==> src/rtl/pipe_stage_elastic.sv <==
// Elastic inter-stage pipeline register with valid/ready handshake, flush and
// stall counter. SKID selects a plain register or a two-entry skid buffer.
module pipe_stage_elastic #(
   parameter int unsigned      WIDTH     = 64,
   parameter int unsigned      SKID      = 1,
   parameter logic [WIDTH-1:0] RESET_VAL = '0,
   parameter int unsigned      CNT_W     = 16
) (
   input  logic             clk,
   input  logic             rst,
   input  logic             in_valid,
   output logic             in_ready,
   input  logic [WIDTH-1:0] in_data,
   output logic             out_valid,
   input  logic             out_ready,
   output logic [WIDTH-1:0] out_data,
   input  logic             flush,
   output logic [1:0]       occupancy,
   output logic [CNT_W-1:0] stall_count
);

   localparam logic [CNT_W-1:0] CNT_ONE = 1;

   always_ff @(posedge clk or posedge rst) begin
      if (rst) begin
         stall_count <= '0;
      end else if (out_valid && !out_ready && (stall_count != '1)) begin
         stall_count <= stall_count + CNT_ONE;
      end
   end

   if (SKID == 0) begin : g_single
      logic             valid_q;
      logic [WIDTH-1:0] data_q;

      assign in_ready  = !flush && (out_ready || !valid_q);
      assign out_valid = valid_q;
      assign out_data  = data_q;
      assign occupancy = {1'b0, valid_q};

      always_ff @(posedge clk or posedge rst) begin
         if (rst) begin
            valid_q <= 1'b0;
            data_q  <= RESET_VAL;
         end else if (flush) begin
            valid_q <= 1'b0;
         end else if (in_valid && in_ready) begin
            valid_q <= 1'b1;
            data_q  <= in_data;
         end else if (valid_q && out_ready) begin
            valid_q <= 1'b0;
         end
      end
   end else begin : g_skid
      typedef enum logic [1:0] {EMPTY, ONE, FULL} state_t;

      state_t           state_q, state_d;
      logic [WIDTH-1:0] main_q, skid_q;
      logic             in_xfer, out_xfer;

      // in_ready depends only on registered state and flush, never on out_ready
      assign in_ready = (state_q != FULL) && !flush;
      assign in_xfer  = in_valid && in_ready;
      assign out_xfer = out_valid && out_ready;
      assign out_data = main_q;

      always_ff @(posedge clk or posedge rst) begin
         if (rst) state_q <= EMPTY;
         else     state_q <= state_d;
      end

      always_comb begin
         state_d = state_q;
         if (flush) begin
            state_d = EMPTY;
         end else begin
            case (state_q)
               EMPTY: if (in_xfer) state_d = ONE;
               ONE: begin
                  if (in_xfer && !out_xfer)      state_d = FULL;
                  else if (!in_xfer && out_xfer) state_d = EMPTY;
               end
               FULL:    if (out_xfer) state_d = ONE;
               default: state_d = EMPTY;
            endcase
         end
      end

      always_comb begin
         out_valid = 1'b0;
         occupancy = 2'd0;
         case (state_q)
            ONE: begin
               out_valid = 1'b1;
               occupancy = 2'd1;
            end
            FULL: begin
               out_valid = 1'b1;
               occupancy = 2'd2;
            end
            default: begin
               out_valid = 1'b0;
               occupancy = 2'd0;
            end
         endcase
      end

      // Flush leaves payload untouched; only the state is squashed
      always_ff @(posedge clk or posedge rst) begin
         if (rst) begin
            main_q <= RESET_VAL;
            skid_q <= RESET_VAL;
         end else if (!flush) begin
            case (state_q)
               EMPTY: if (in_xfer) main_q <= in_data;
               ONE: begin
                  if (in_xfer && out_xfer) main_q <= in_data;
                  else if (in_xfer)        skid_q <= in_data;
               end
               FULL:    if (out_xfer) main_q <= skid_q;
               default: ;
            endcase
         end
      end
   end

endmodule

==> config.mk <==
export PLATFORM = ihp-sg13g2
export DESIGN_NAME = pipe_stage_elastic
export DESIGN_NICKNAME = d
export VERILOG_FILES = /design/src/rtl/pipe_stage_elastic.sv
export SDC_FILE = /design/constraint.sdc
export NUM_CORES = 1
export LEC_CHECK = 0
export BUFFER_PORTS_ARGS = -buffer_cell sg13g2_buf_2
export CAP_MARGIN = 30
export CORE_ASPECT_RATIO = 0.6
export CORE_UTILIZATION = 54
export DETAILED_ROUTE_END_ITERATION = 7
export PLACE_DENSITY = 0.84
export SLEW_MARGIN = 20
export SYNTH_ARGS = -nofsm -noshare
export SYNTH_HDL_FRONTEND = slang
export SYNTH_SLANG_ARGS = --single-unit
==> constraint.sdc <==
create_clock -name clk -period 3.2 [get_ports clk]
set_clock_uncertainty 0.05 [all_clocks]
set_input_delay 0.16 -clock clk [delete_from_list [all_inputs] [get_ports clk]]
set_output_delay 0.16 -clock clk [all_outputs]
set_load 0.02 [all_outputs]
## Yosys cells after proc, flatten, opt, wreduce, memory -nomap -nowiden

Cells that the tools add are included.

- Output and inout port bits: 84
- Input bits: 69
- Word-level logic and storage cells: 47
- Register bits: 146

- Bitwise logic cells: 2
- Mux-type cells: 12
- Reduce and logical (&&, ||, !) cells: 18
- Eq/ne operators: 10
- Add/subtract/negate cells: 1

Operators by type and width:

| operator | count |
|---|---|
| 64-bit two-way mux | 3 |
| 64-bit one-hot mux with 3 select lines | 1 |
| 16-bit by 1-bit adder with 16-bit output (second input constant) | 1 |
| 16-bit inequality test (second input constant) | 1 |
| 2-bit two-way mux | 5 |
| 1-bit logical AND | 8 |
| 2-bit inequality test (second input constant) | 4 |
| 3-bit inequality test (second input constant) | 2 |
| 2-bit one-hot mux with 3 select lines | 1 |
| 5-bit AND reduction | 1 |
| 1-bit logical NOT | 4 |
| 4-bit inequality test (second input constant) | 1 |
| 2-bit one-hot mux with 2 select lines | 1 |
| 4-bit AND reduction | 1 |
| 3-bit AND reduction | 1 |
| 3-bit nonzero test | 1 |
| 2-bit by 1-bit equality test with 1-bit output (second input constant) | 1 |
| 2-bit equality test (second input constant) | 1 |
| 2-bit logical NOT | 1 |
| 1-bit NOT | 2 |
| 2-bit OR reduction | 1 |
| 1-bit two-way mux | 1 |

## Logic depth before layout (Yosys ltp)

Gate-level depths: netlist of the first run.

- Word-level depth: 9
- Mapped depth: 7
- Gate-level depth less buffers: 5

## Worst setup path after synthesis of the first run

Ideal clock, no wire load.

- Kind: register to register
- Start point: register stall_count[0]
- End point: register stall_count[14]
- Setup slack: 2.002 ns
- Period minus slack after synthesis: 1.198 ns
- Cell stages (with the launch flop): 5
- Arrival: 1.029 ns
- Required time: 3.031 ns
- Cells stage by stage: dfrbpq_1 nand4_1 nor3_2 nand4_1 mux2_1

- Longest elaborated chain between the ends: 2

RTL lines:

| item | line | text |
|---|---|---|
| start: declaration | 19 | `output logic [CNT_W-1:0] stall_count` |
| start signal: assignment | 28 | `stall_count <= stall_count + CNT_ONE;` |
| parallel branches: the longest is 2 deep, another holds 16-bit by 1-bit adder with 16-bit output | n/a |  |

Several ways; the timed one is not identified.
A chain may end at the register's enable or synchronous reset.

## Worst setup path in the final report of the first run

- Start point: register g_skid.state_q[1]
- End point: register g_skid.main_q[30] (netlist: out_data[30])

- Longest elaborated chain between the ends: 7

RTL lines:

| item | line | text |
|---|---|---|
| start: declaration | 57 | `state_t state_q, state_d;` |
| start signal: assignment | 69 | `else state_q <= state_d;` |
| 2-bit equality test or 2-bit by 1-bit equality test with 1-bit output (tied branches) | 92, 114 |  |
| 2-bit OR reduction (no source line) | n/a |  |
| 1-bit two-way mux | 92 | `case (state_q)` |
| 1-bit logical AND | 64 | `assign out_xfer = out_valid && out_ready;` |
| 1-bit logical AND | 117 | `if (in_xfer && out_xfer) main_q <= in_data;` |
| 2-bit inequality test (no source line) | n/a |  |
| 5-bit AND reduction (no source line) | n/a |  |
| end signal: assignment | 115 | `EMPTY: if (in_xfer) main_q <= in_data;` |
| end signal: assignment | 117 |  |
| end signal: assignment | 120 | `FULL: if (out_xfer) main_q <= skid_q;` |
| end: declaration | 58 | `logic [WIDTH-1:0] main_q, skid_q;` |

Parallel ways exist; a longest one is shown, timed or not.

==> impl_metrics.env, run 1 <==
export IMPL_r2r_end="out_data[30]"
export IMPL_cp_depth=7
export IMPL_routedWlPerCell_um=32.5
export IMPL_fin_crit_ns=1.88
export IMPL_grt_start_max_net_pins=17
export IMPL_path_clk_slew_ns=0.03
export IMPL_rrSetupSlack_ns=1.32
export IMPL_clock_latency_ns=0.36
export IMPL_postLayoutSetupSlackWorst_ns=1.32
export IMPL_tightest_slew_ns=0.303
export IMPL_crit_path_end_kind="register"
export IMPL_combinationalPowerShare=0.126
export IMPL_syn_area_per_cell_um2=26.6
export IMPL_setup_violations=0
export IMPL_max_cap_violations=0
export IMPL_r2r_cells=7
export IMPL_die_area_um2=33600
export IMPL_slew_headroom=0.879
export IMPL_synth_most_common_cell="mux2_1"
export IMPL_cts_resized=0
export IMPL_vias_per_cell=6.05
export IMPL_outcome="complete, but fails checks"
export IMPL_grt_pass1_wl_mm=36.9
export IMPL_hpwl_mm=17.0
export IMPL_vias=4528
export IMPL_pin_count=153
export IMPL_violations="fanout limit"
export IMPL_netlist_area_um2=11700
export IMPL_coreArea_um2=20800
export IMPL_area_delta_synth_final_pct=35.0
export IMPL_total_power_mw=6.12
export IMPL_power_clock_fraction=0.349
export IMPL_cts_tree="built"
export IMPL_regArea_um2=7150
export IMPL_holdCritStartpoint="out_ready"
export IMPL_start_util=0.565
export IMPL_p_leak_nw=478
export IMPL_hold_depth=3
export IMPL_critPathRequiredTime_ns=3.39
export IMPL_final_nets=806
export IMPL_start_kind="register"
export IMPL_synth_area_leader_cell="dfrbpq_1"
export IMPL_critPathTopFamily="buffers and inverters"
export IMPL_timing_rr_start="g_skid.state_q[1]"
export IMPL_ir_worst_vdd_v=0.00515
export IMPL_dr_wl_metal3_mm=10.5
export IMPL_synth_cell_type_count=26
export IMPL_fin_crit_sh=0.588
export IMPL_cts_sinks=146
export IMPL_tns_ns=0
export IMPL_p_per_area_nw_per_um2=386
export IMPL_detail_route_first_pass_iterations=4
export IMPL_ys_flop_type="dfrbpq_1"
export IMPL_synth_area_leaders="dfrbpq_1, mux2_1, buf_4"
export IMPL_utilization=0.762
export IMPL_antenna_left=0
export IMPL_rsz0062_at_grt="no"
export IMPL_path_max_fanout=8
export IMPL_crit_arrival_ns=2.07
export IMPL_grt_antenna_before_repair=0
export IMPL_p_seq_frac=0.525
export IMPL_drv_fanout=1
export IMPL_routed_wl_mm=24.4
export IMPL_clock_fmax_mhz=532
export IMPL_drt_initial_drc_count=212
export IMPL_diodes=0
export IMPL_grt_pass1_vias=4965
export IMPL_crit_top_cell="buf_1"
export IMPL_drive_above_1_share=0.275
export IMPL_overflow=0
export IMPL_syn_nets=511
export IMPL_fp_dieW_um=225
export IMPL_drv_slew=0
export IMPL_routed_wl_metal4_um=430
export IMPL_yosys_top_cells_count="mux2_1, dfrbpq_1, buf_4"
export IMPL_gp_congestion=0.527
export IMPL_ys_seq_elements=146
export IMPL_layout_cells_non_filler=749
export IMPL_slowest_stage="a21oi_1"
export IMPL_numPortBuffers=152
export IMPL_crit_buf_inv=3
export IMPL_critPathKind="register to register"
export IMPL_chipHeight_um=149
export IMPL_switching_share=0.193
export IMPL_taps=0
export IMPL_cts_root_buffer="buf_8"
export IMPL_critPathMaxStageDelay_ns=0.27
export IMPL_holdPathEnd="stall_count[2]"
export IMPL_clockBufferDepth=3
export IMPL_n_fill_cell=708
export IMPL_place_ws_ns=1.32
export IMPL_syn_inst=442
export IMPL_timing_hold_violations_final=0
export IMPL_wl_metal2_mm=13.4
export IMPL_dp_cells=621
export IMPL_h_tree_depth=5
export IMPL_rows=29
export IMPL_grt_use_total=0.0966
export IMPL_ys_warn_count=1
export IMPL_ys_seq_area_frac=0.609
export IMPL_yosys_area_top_type_share=0.609
export IMPL_drc=0
export IMPL_power_switching_mw=1.18
export IMPL_multiInputGateArea_um2=4240
export IMPL_path_cells="nor2b_1 -> o21ai_1 -> a21oi_1 -> buf_1 -> buf_1 -> buf_1 -> mux2_1"
export IMPL_p_int_mw=4.93
export IMPL_cts_buffers=49
export IMPL_min_path_type="input pin to register"
## worst max path at each step
stage                                 start           endpoint  slack, ns
after floorplan                         rst   g_skid.skid_q[0]       0.29
after global placement             in_valid  g_skid.skid_q[50]       1.43
after detailed placement           in_valid       out_data[30]       1.32
after CTS                 g_skid.state_q[1]       out_data[30]       1.36
after global routing      g_skid.state_q[1]       out_data[30]       1.19
final                     g_skid.state_q[1]       out_data[30]       1.32
## metal layers
| metal | vias to the layer above | global-route usage | share of wire |
|---|---|---|---|
| Metal5 | - | 0 | 0 |
| Metal4 | 0 | 0.00243 | 0.018 |
| Metal3 | 71 | 0.146 | 0.43 |
| Metal2 | 2157 | 0.252 | 0.55 |
| Metal1 | 2300 | - | - |
## worst reg2reg max path, delay by kind of cell, from the launching register on
kind	cells	stage delay [ns]
compound gates	2	0.40
buf+inv	3	0.74
flops	1	0.22
mux	1	0.21
simple gates	1	0.14
## per-stage QoR
step	hold slack, ns	area, µm²
after global placement	0.244	13200
after floorplan	0.163	11700
after detailed placement	0.247	13200
after global routing	0.00455	15800
after CTS	0.00172	15800
final	0.0144	15800
## layout make-up
cell class                 count  share of cell area
sequential                   146               0.451
multi-input combinational    262               0.267
timing repair buffer         269               0.178
clock buffer                  49              0.0949
clock inverter                14             0.00481
inverter                       9             0.00309
## kinds of logic (layout without fill, tap and decap cells)
group / Yosys count / after routing / synth area share
simple gates: 47 / 47 / 0.0397
buf+inv: 34 / 341 / 0.0294
flops: 146 / 146 / 0.609
xor+xnor: 9 / 9 / 0.0111
compound gates: 11 / 11 / 0.00881
mux: 195 / 195 / 0.301
## flip-flops by register name, summed over array words and instances (netlist names)
| name | cells |
|---|---|
| g_skid.skid_q | 64 |
| out_data | 64 |
| stall_count | 16 |
| g_skid.state_q | 2 |
## placed cells by master (no fill, tap or decap), types with 2 or more instances in the layout
cell / synthesis / routed
mux2_1: 195 / 195
buf_2: 7 / 152
dfrbpq_1: 146 / 146
dlygate4sd3_1: 0 / 65
buf_1: 4 / 51
buf_8: 0 / 33
inv_1: 9 / 23
buf_16: 0 / 16
nand4_1: 10 / 10
xnor2_1: 8 / 8
nand2_1: 6 / 6
and2_1: 6 / 6
nor2_1: 5 / 5
nand3_1: 5 / 5
a21oi_1: 5 / 5
o21ai_1: 4 / 4
nor2b_1: 3 / 3
or2_1: 2 / 2
nor3_2: 2 / 2
a22oi_1: 2 / 2
nand2b_1: 2 / 2
## power groups by stage
stage          combinational (mW)  sequential [mW]  clock, mW
3_3_place_gp                0.696             3.19          0
4_1_cts                     0.775             3.21       2.15
2_1_floorplan               0.346             3.29          0
5_1_grt                     0.826             3.25       2.25
3_5_place_dp                0.713             3.21          0
6_report                    0.772             3.21       2.13
## what timing repair did
action	CTS	global route
hold buffers	65	0
endpoints found under the hold margin	66	0
setup buffers	0	0
Power figures use the tool's default switching activity.
==> inputs of run 2 (changes only) <==
Settings changed: CORE_UTILIZATION 54 to 49, PLACE_DENSITY 0.84 to 0.81.
Clock period 3.2 ns to 1.5 ns, I/O delays scaled along.
==> impl_metrics.env, run 2 (synthesized netlist as in run 1, its figures left out) <==
export IMPL_fin_crit_ns=1.38
export IMPL_setup_violations=0
export IMPL_place_ws_ns=-0.0596
export IMPL_outcome="complete, but fails checks"
export IMPL_postCtsSetupBuffers=0
export IMPL_diodes=0
export IMPL_whs_ns=0.0185
export IMPL_vias=4476
export IMPL_numPortBuffers=152
export IMPL_ir_worst_vdd_v=0.00750
export IMPL_power_switching_mw=2.50
export IMPL_coreArea_um2=23300
export IMPL_grt_start_max_net_pins=17
export IMPL_antenna_left=0
export IMPL_taps=0
export IMPL_drt_initial_drc_count=152
export IMPL_crit_path_end_kind="register"
export IMPL_max_cap_violations=0
export IMPL_p_leak_nw=612
export IMPL_timing_hold_violations_final=0
export IMPL_drv_slew=0
export IMPL_vias_per_cell=5.84
export IMPL_drv_fanout=1
export IMPL_area_delta_synth_final_pct=37.2
export IMPL_detail_route_first_pass_iterations=4
export IMPL_p_int_mw=10.5
export IMPL_start_kind="register"
export IMPL_fin_crit_sh=0.918
export IMPL_p_seq_frac=0.522
export IMPL_min_path_type="input pin to register"
export IMPL_n_fill_cell=966
export IMPL_power_clock_fraction=0.351
export IMPL_crit_arrival_ns=1.57
export IMPL_p_per_area_nw_per_um2=810
export IMPL_tns_ns=0
export IMPL_cts_tree="built"
export IMPL_utilization=0.690
export IMPL_critPathRequiredTime_ns=1.69
export IMPL_fp_dieW_um=235
export IMPL_overflow=0
export IMPL_multiInputGateArea_um2=4240
export IMPL_chipHeight_um=155
export IMPL_grt_use_total=0.0851
export IMPL_total_power_mw=13.0
export IMPL_final_cell_mix="mux2_1, buf_2, dfrbpq_1"
export IMPL_cts_buffers=49
export IMPL_h_tree_depth=5
export IMPL_clockBufferDepth=3
export IMPL_postLayoutSetupSlackWorst_ns=0.123
export IMPL_final_nets=823
export IMPL_slew_headroom=0.892
export IMPL_drc=0
export IMPL_grt_pass1_vias=5052
export IMPL_rsz0062_at_grt="no"
export IMPL_die_area_um2=36400
export IMPL_cts_root_buffer="buf_8"
export IMPL_clock_latency_ns=0.36
export IMPL_routed_wl_mm=23.3
export IMPL_path_clk_slew_ns=0.03
export IMPL_pin_count=153
export IMPL_path_max_fanout=8
export IMPL_gp_congestion=0.543
export IMPL_switching_share=0.191
export IMPL_violations="fanout limit"
export IMPL_rows=31
export IMPL_regArea_um2=7150
export IMPL_drive_above_1_share=0.300
export IMPL_critPathKind="register to register"
export IMPL_tightest_slew_ns=0.272
export IMPL_grt_pass1_wl_mm=36.1
export IMPL_start_util=0.503
export IMPL_combinationalPowerShare=0.127
export IMPL_grt_antenna_before_repair=0
export IMPL_cts_sinks=146
export IMPL_hpwl_mm=17.0
export IMPL_routedWlPerCell_um=30.5
export IMPL_clock_fmax_mhz=726
export IMPL_final_common_cell="mux2_1"
==> run 2: cell count changes in the layout (fill, tap and decap cells not counted), sizes merged <==
cell,before,now
buf,253,268
dlygate4sd3,65,67
==> run 2: power groups by stage <==
| stage | Combinational [mW] | Clock [mW] | Sequential [mW] |
|---|---|---|---|
| after global routing | 1.78 | 4.79 | 6.90 |
| after global placement | 1.50 | 0 | 6.80 |
| after detailed placement | 1.55 | 0 | 6.83 |
| final | 1.65 | 4.58 | 6.81 |
| after floorplan | 0.738 | 0 | 6.97 |
| after CTS | 1.66 | 4.61 | 6.81 |
==> run 2: critical path: stages (launching register included) <==
cell	delay [ns]
dfrbpq_1	0.22
nor2b_1	0.13
o21ai_1	0.12
a21oi_1	0.14
buf_8	0.13
buf_4	0.13
buf_2	0.16
mux2_1	0.18
==> run 2: layout make-up <==
| class | count | share of cell area |
|---|---|---|
| clock inverters | 14 | 0.00473 |
| inverters | 9 | 0.00338 |
| flip-flops and latches | 146 | 0.444 |
| clock buffers | 49 | 0.0934 |
| multi-input cells | 262 | 0.263 |
| repair buffers | 286 | 0.191 |
==> run 2: repair_timing <==
| action | CTS | global route |
|---|---|---|
| endpoints found under the hold margin | 131 | 0 |
| gates resized for setup | 3 | 9 |
| setup endpoints to repair | 26 | 40 |
| hold buffers | 67 | 0 |
==> run 2: path summary, 6_finish.rpt <==
| check | depth (start not counted) | end | slack, ns | start |
|---|---|---|---|---|
| worst max-delay path | 7 | out_data[39] | 0.12 | g_skid.state_q[1] |
| worst min-delay path | 5 | g_skid.state_q[0] | 0.02 | in_valid |
| worst max register to register | 7 | out_data[39] | 0.12 | g_skid.state_q[1] |
| worst min register to register | 1 | stall_count[9] | 0.26 | stall_count[9] |
| max in group asynchronous | 4 | g_skid.skid_q[19] | 0.99 | rst |
| min in group asynchronous | 3 | g_skid.skid_q[58] | 0.05 | rst |
==> run 2: through the flow <==
stage,instances,cell area [µm²]
after floorplan,442,11700
after global placement,635,13400
after detailed placement,636,13400
after CTS,766,16100
after global routing,766,16100
final,766,16100
==> run 2: per-layer routing <==
| layer | vias up | track usage | routed length, µm |
|---|---|---|---|
| Metal1 | 2342 | - | - |
| Metal3 | 41 | 0.137 | 10300 |
| Metal4 | 2 | 0 | 143 |
| Metal2 | 2091 | 0.212 | 12900 |
| Metal5 | - | 0 | 5 |
==> inputs of run 3 (changes only) <==
Settings changed: ABC_CLOCK_PERIOD_IN_PS set to 1700, CORE_UTILIZATION 49 to 59, PLACE_DENSITY 0.81 to 0.91.
Clock period 1.5 ns to 1.7 ns, I/O delays scaled along.
==> impl_metrics.env, run 3 (synthesized netlist as in run 1, its figures left out) <==
export IMPL_outcome="complete, but fails checks"
export IMPL_violations="fanout limit"
export IMPL_vias=4738
export IMPL_regArea_um2=7150
export IMPL_total_power_mw=11.6
export IMPL_postCtsSetupBuffers=0
export IMPL_top_layer="Metal5"
export IMPL_cts_resized=0
export IMPL_routed_wl_mm=26.2
export IMPL_rrSetupSlack_ns=0.18
export IMPL_crit_path_end_kind="register"
export IMPL_p_seq_frac=0.521
export IMPL_tns_ns=0
export IMPL_cts_buffers=49
export IMPL_critPathRequiredTime_ns=1.88
export IMPL_cts_root_buffer="buf_8"
export IMPL_holdCritStartpoint="in_valid"
export IMPL_dp_cells=632
export IMPL_numPortBuffers=152
export IMPL_drt_initial_drc_count=318
export IMPL_fin_area_um2=16000
export IMPL_crit_arrival_ns=1.71
export IMPL_tightest_slew_ns=0.286
export IMPL_final_common_cell="mux2_1"
export IMPL_final_cell_mix="mux2_1, buf_2, dfrbpq_1"
export IMPL_clock_fmax_mhz=657
export IMPL_r2r_end="stall_count[8]"
export IMPL_power_clock_fraction=0.351
export IMPL_crit_end="stall_count[8]"
export IMPL_detail_route_first_pass_iterations=4
export IMPL_path_clk_slew_ns=0.02
export IMPL_drv_slew=0
export IMPL_drv_fanout=1
export IMPL_max_cap_violations=0
export IMPL_p_leak_nw=375
export IMPL_grt_antenna_before_repair=0
export IMPL_cts_sinks=146
export IMPL_chipHeight_um=144
export IMPL_grt_pass1_vias=5172
export IMPL_die_area_um2=31300
export IMPL_min_path_type="input pin to register"
export IMPL_h_tree_depth=5
export IMPL_slew_headroom=0.886
export IMPL_utilization=0.835
export IMPL_p_per_area_nw_per_um2=724
export IMPL_placed_cell_area_um2=13400
export IMPL_ir_worst_vdd_v=0.00668
export IMPL_start_util=0.611
export IMPL_wl_metal2_mm=14.9
export IMPL_slowest_stage="nand4_1"
export IMPL_timing_hold_violations_final=0
export IMPL_critPathKind="register to register"
export IMPL_switching_share=0.199
export IMPL_layout_cells_non_filler=762
export IMPL_clock_latency_ns=0.37
export IMPL_diodes=0
export IMPL_path_cells="nand4_1 -> nor3_2 -> buf_1 -> nand4_1 -> xnor2_1"
export IMPL_coreArea_um2=19200
export IMPL_cts_tree="built"
export IMPL_whs_ns=0.0261
export IMPL_vias_per_cell=6.22
export IMPL_postLayoutSetupSlackWorst_ns=0.178
export IMPL_multiInputGateArea_um2=4240
export IMPL_final_nets=819
export IMPL_combinationalPowerShare=0.128
export IMPL_dr_wl_metal3_mm=10.6
export IMPL_crit_top_cell="nand4_1"
export IMPL_fp_dieW_um=217
export IMPL_power_switching_mw=2.31
export IMPL_place_ws_ns=0.291
export IMPL_taps=0
export IMPL_overflow=0
export IMPL_setup_violations=0
export IMPL_routed_wl_metal4_um=679
export IMPL_fin_crit_sh=0.895
export IMPL_critPathMaxStageDelay_ns=0.29
export IMPL_drive_above_1_share=0.291
export IMPL_pin_count=153
export IMPL_clockBufferDepth=3
export IMPL_area_delta_synth_final_pct=36.7
export IMPL_p_int_mw=9.30
export IMPL_grt_pass1_wl_mm=40.0
export IMPL_drc=0
export IMPL_antenna_left=0
export IMPL_timing_rr_start="stall_count[0]"
export IMPL_grt_start_max_net_pins=17
export IMPL_n_fill_cell=545
export IMPL_gp_congestion=0.552
export IMPL_grt_use_total=0.110
export IMPL_hpwl_mm=16.7
export IMPL_fin_crit_ns=1.52
export IMPL_path_max_fanout=7
export IMPL_rows=28
export IMPL_r2r_cells=5
export IMPL_routedWlPerCell_um=34.4
export IMPL_cp_startpoint="stall_count[0]"
export IMPL_rsz0062_at_grt="no"
export IMPL_start_kind="register"
==> run 3: changes by cell type in the layout (fill, tap and decap cells not counted) <==
cell,delta
inv_2,+1
inv_4,-1
buf_2,-7
buf_8,-1
buf_1,+4
==> run 3: critical path, delay by kind of cell (launching register included) <==
kind                   cells  cell delay [ns]
XOR/XNOR                   1             0.15
flip-flops                 1             0.24
AND/OR/NAND/NOR            3             0.79
buffers and inverters      1             0.16
==> run 3: layer usage <==
layer   track usage  up-vias
Metal1            -     2337
Metal2        0.292     2281
Metal3        0.159      116
Metal4      0.00505        4
Metal5            0        -
==> run 3: power groups by stage <==
stage / clock network, mW / logic [mW] / registers, mW
floorplan: 0 / 0.651 / 6.16
global placement: 0 / 1.32 / 6.01
detailed placement: 0 / 1.35 / 6.04
CTS: 4.06 / 1.47 / 6.03
global route: 4.25 / 1.59 / 6.12
finish: 4.08 / 1.48 / 6.05
==> run 3: timing repair <==
item	in CTS	in global routing
hold buffers	67	0
endpoints found under the setup margin	0	0
hold endpoints to repair	132	0
==> run 3: worst min-delay path by stage <==
| stage | slack (ns) | cells after the start | end |
|---|---|---|---|
| 6_report | 0.03 | 4 | g_skid.state_q[1] |
| 5_1_grt | 0.03 | 4 | g_skid.state_q[1] |
| 4_1_cts | 0.006 | 4 | g_skid.state_q[1] |
| 3_5_place_dp | 0.18 | 2 | g_skid.state_q[0] |
| 3_3_place_gp | 0.18 | 2 | g_skid.state_q[0] |
| 2_1_floorplan | 0.09 | 1 | g_skid.state_q[0] |
==> run 3: final cells by class <==
| class | count | area share |
|---|---|---|
| clock buffers | 49 | 0.0938 |
| flip-flops and latches | 146 | 0.446 |
| inverters | 9 | 0.00317 |
| clock inverters | 14 | 0.00475 |
| multi-input cells | 262 | 0.264 |
| repair buffers | 282 | 0.188 |
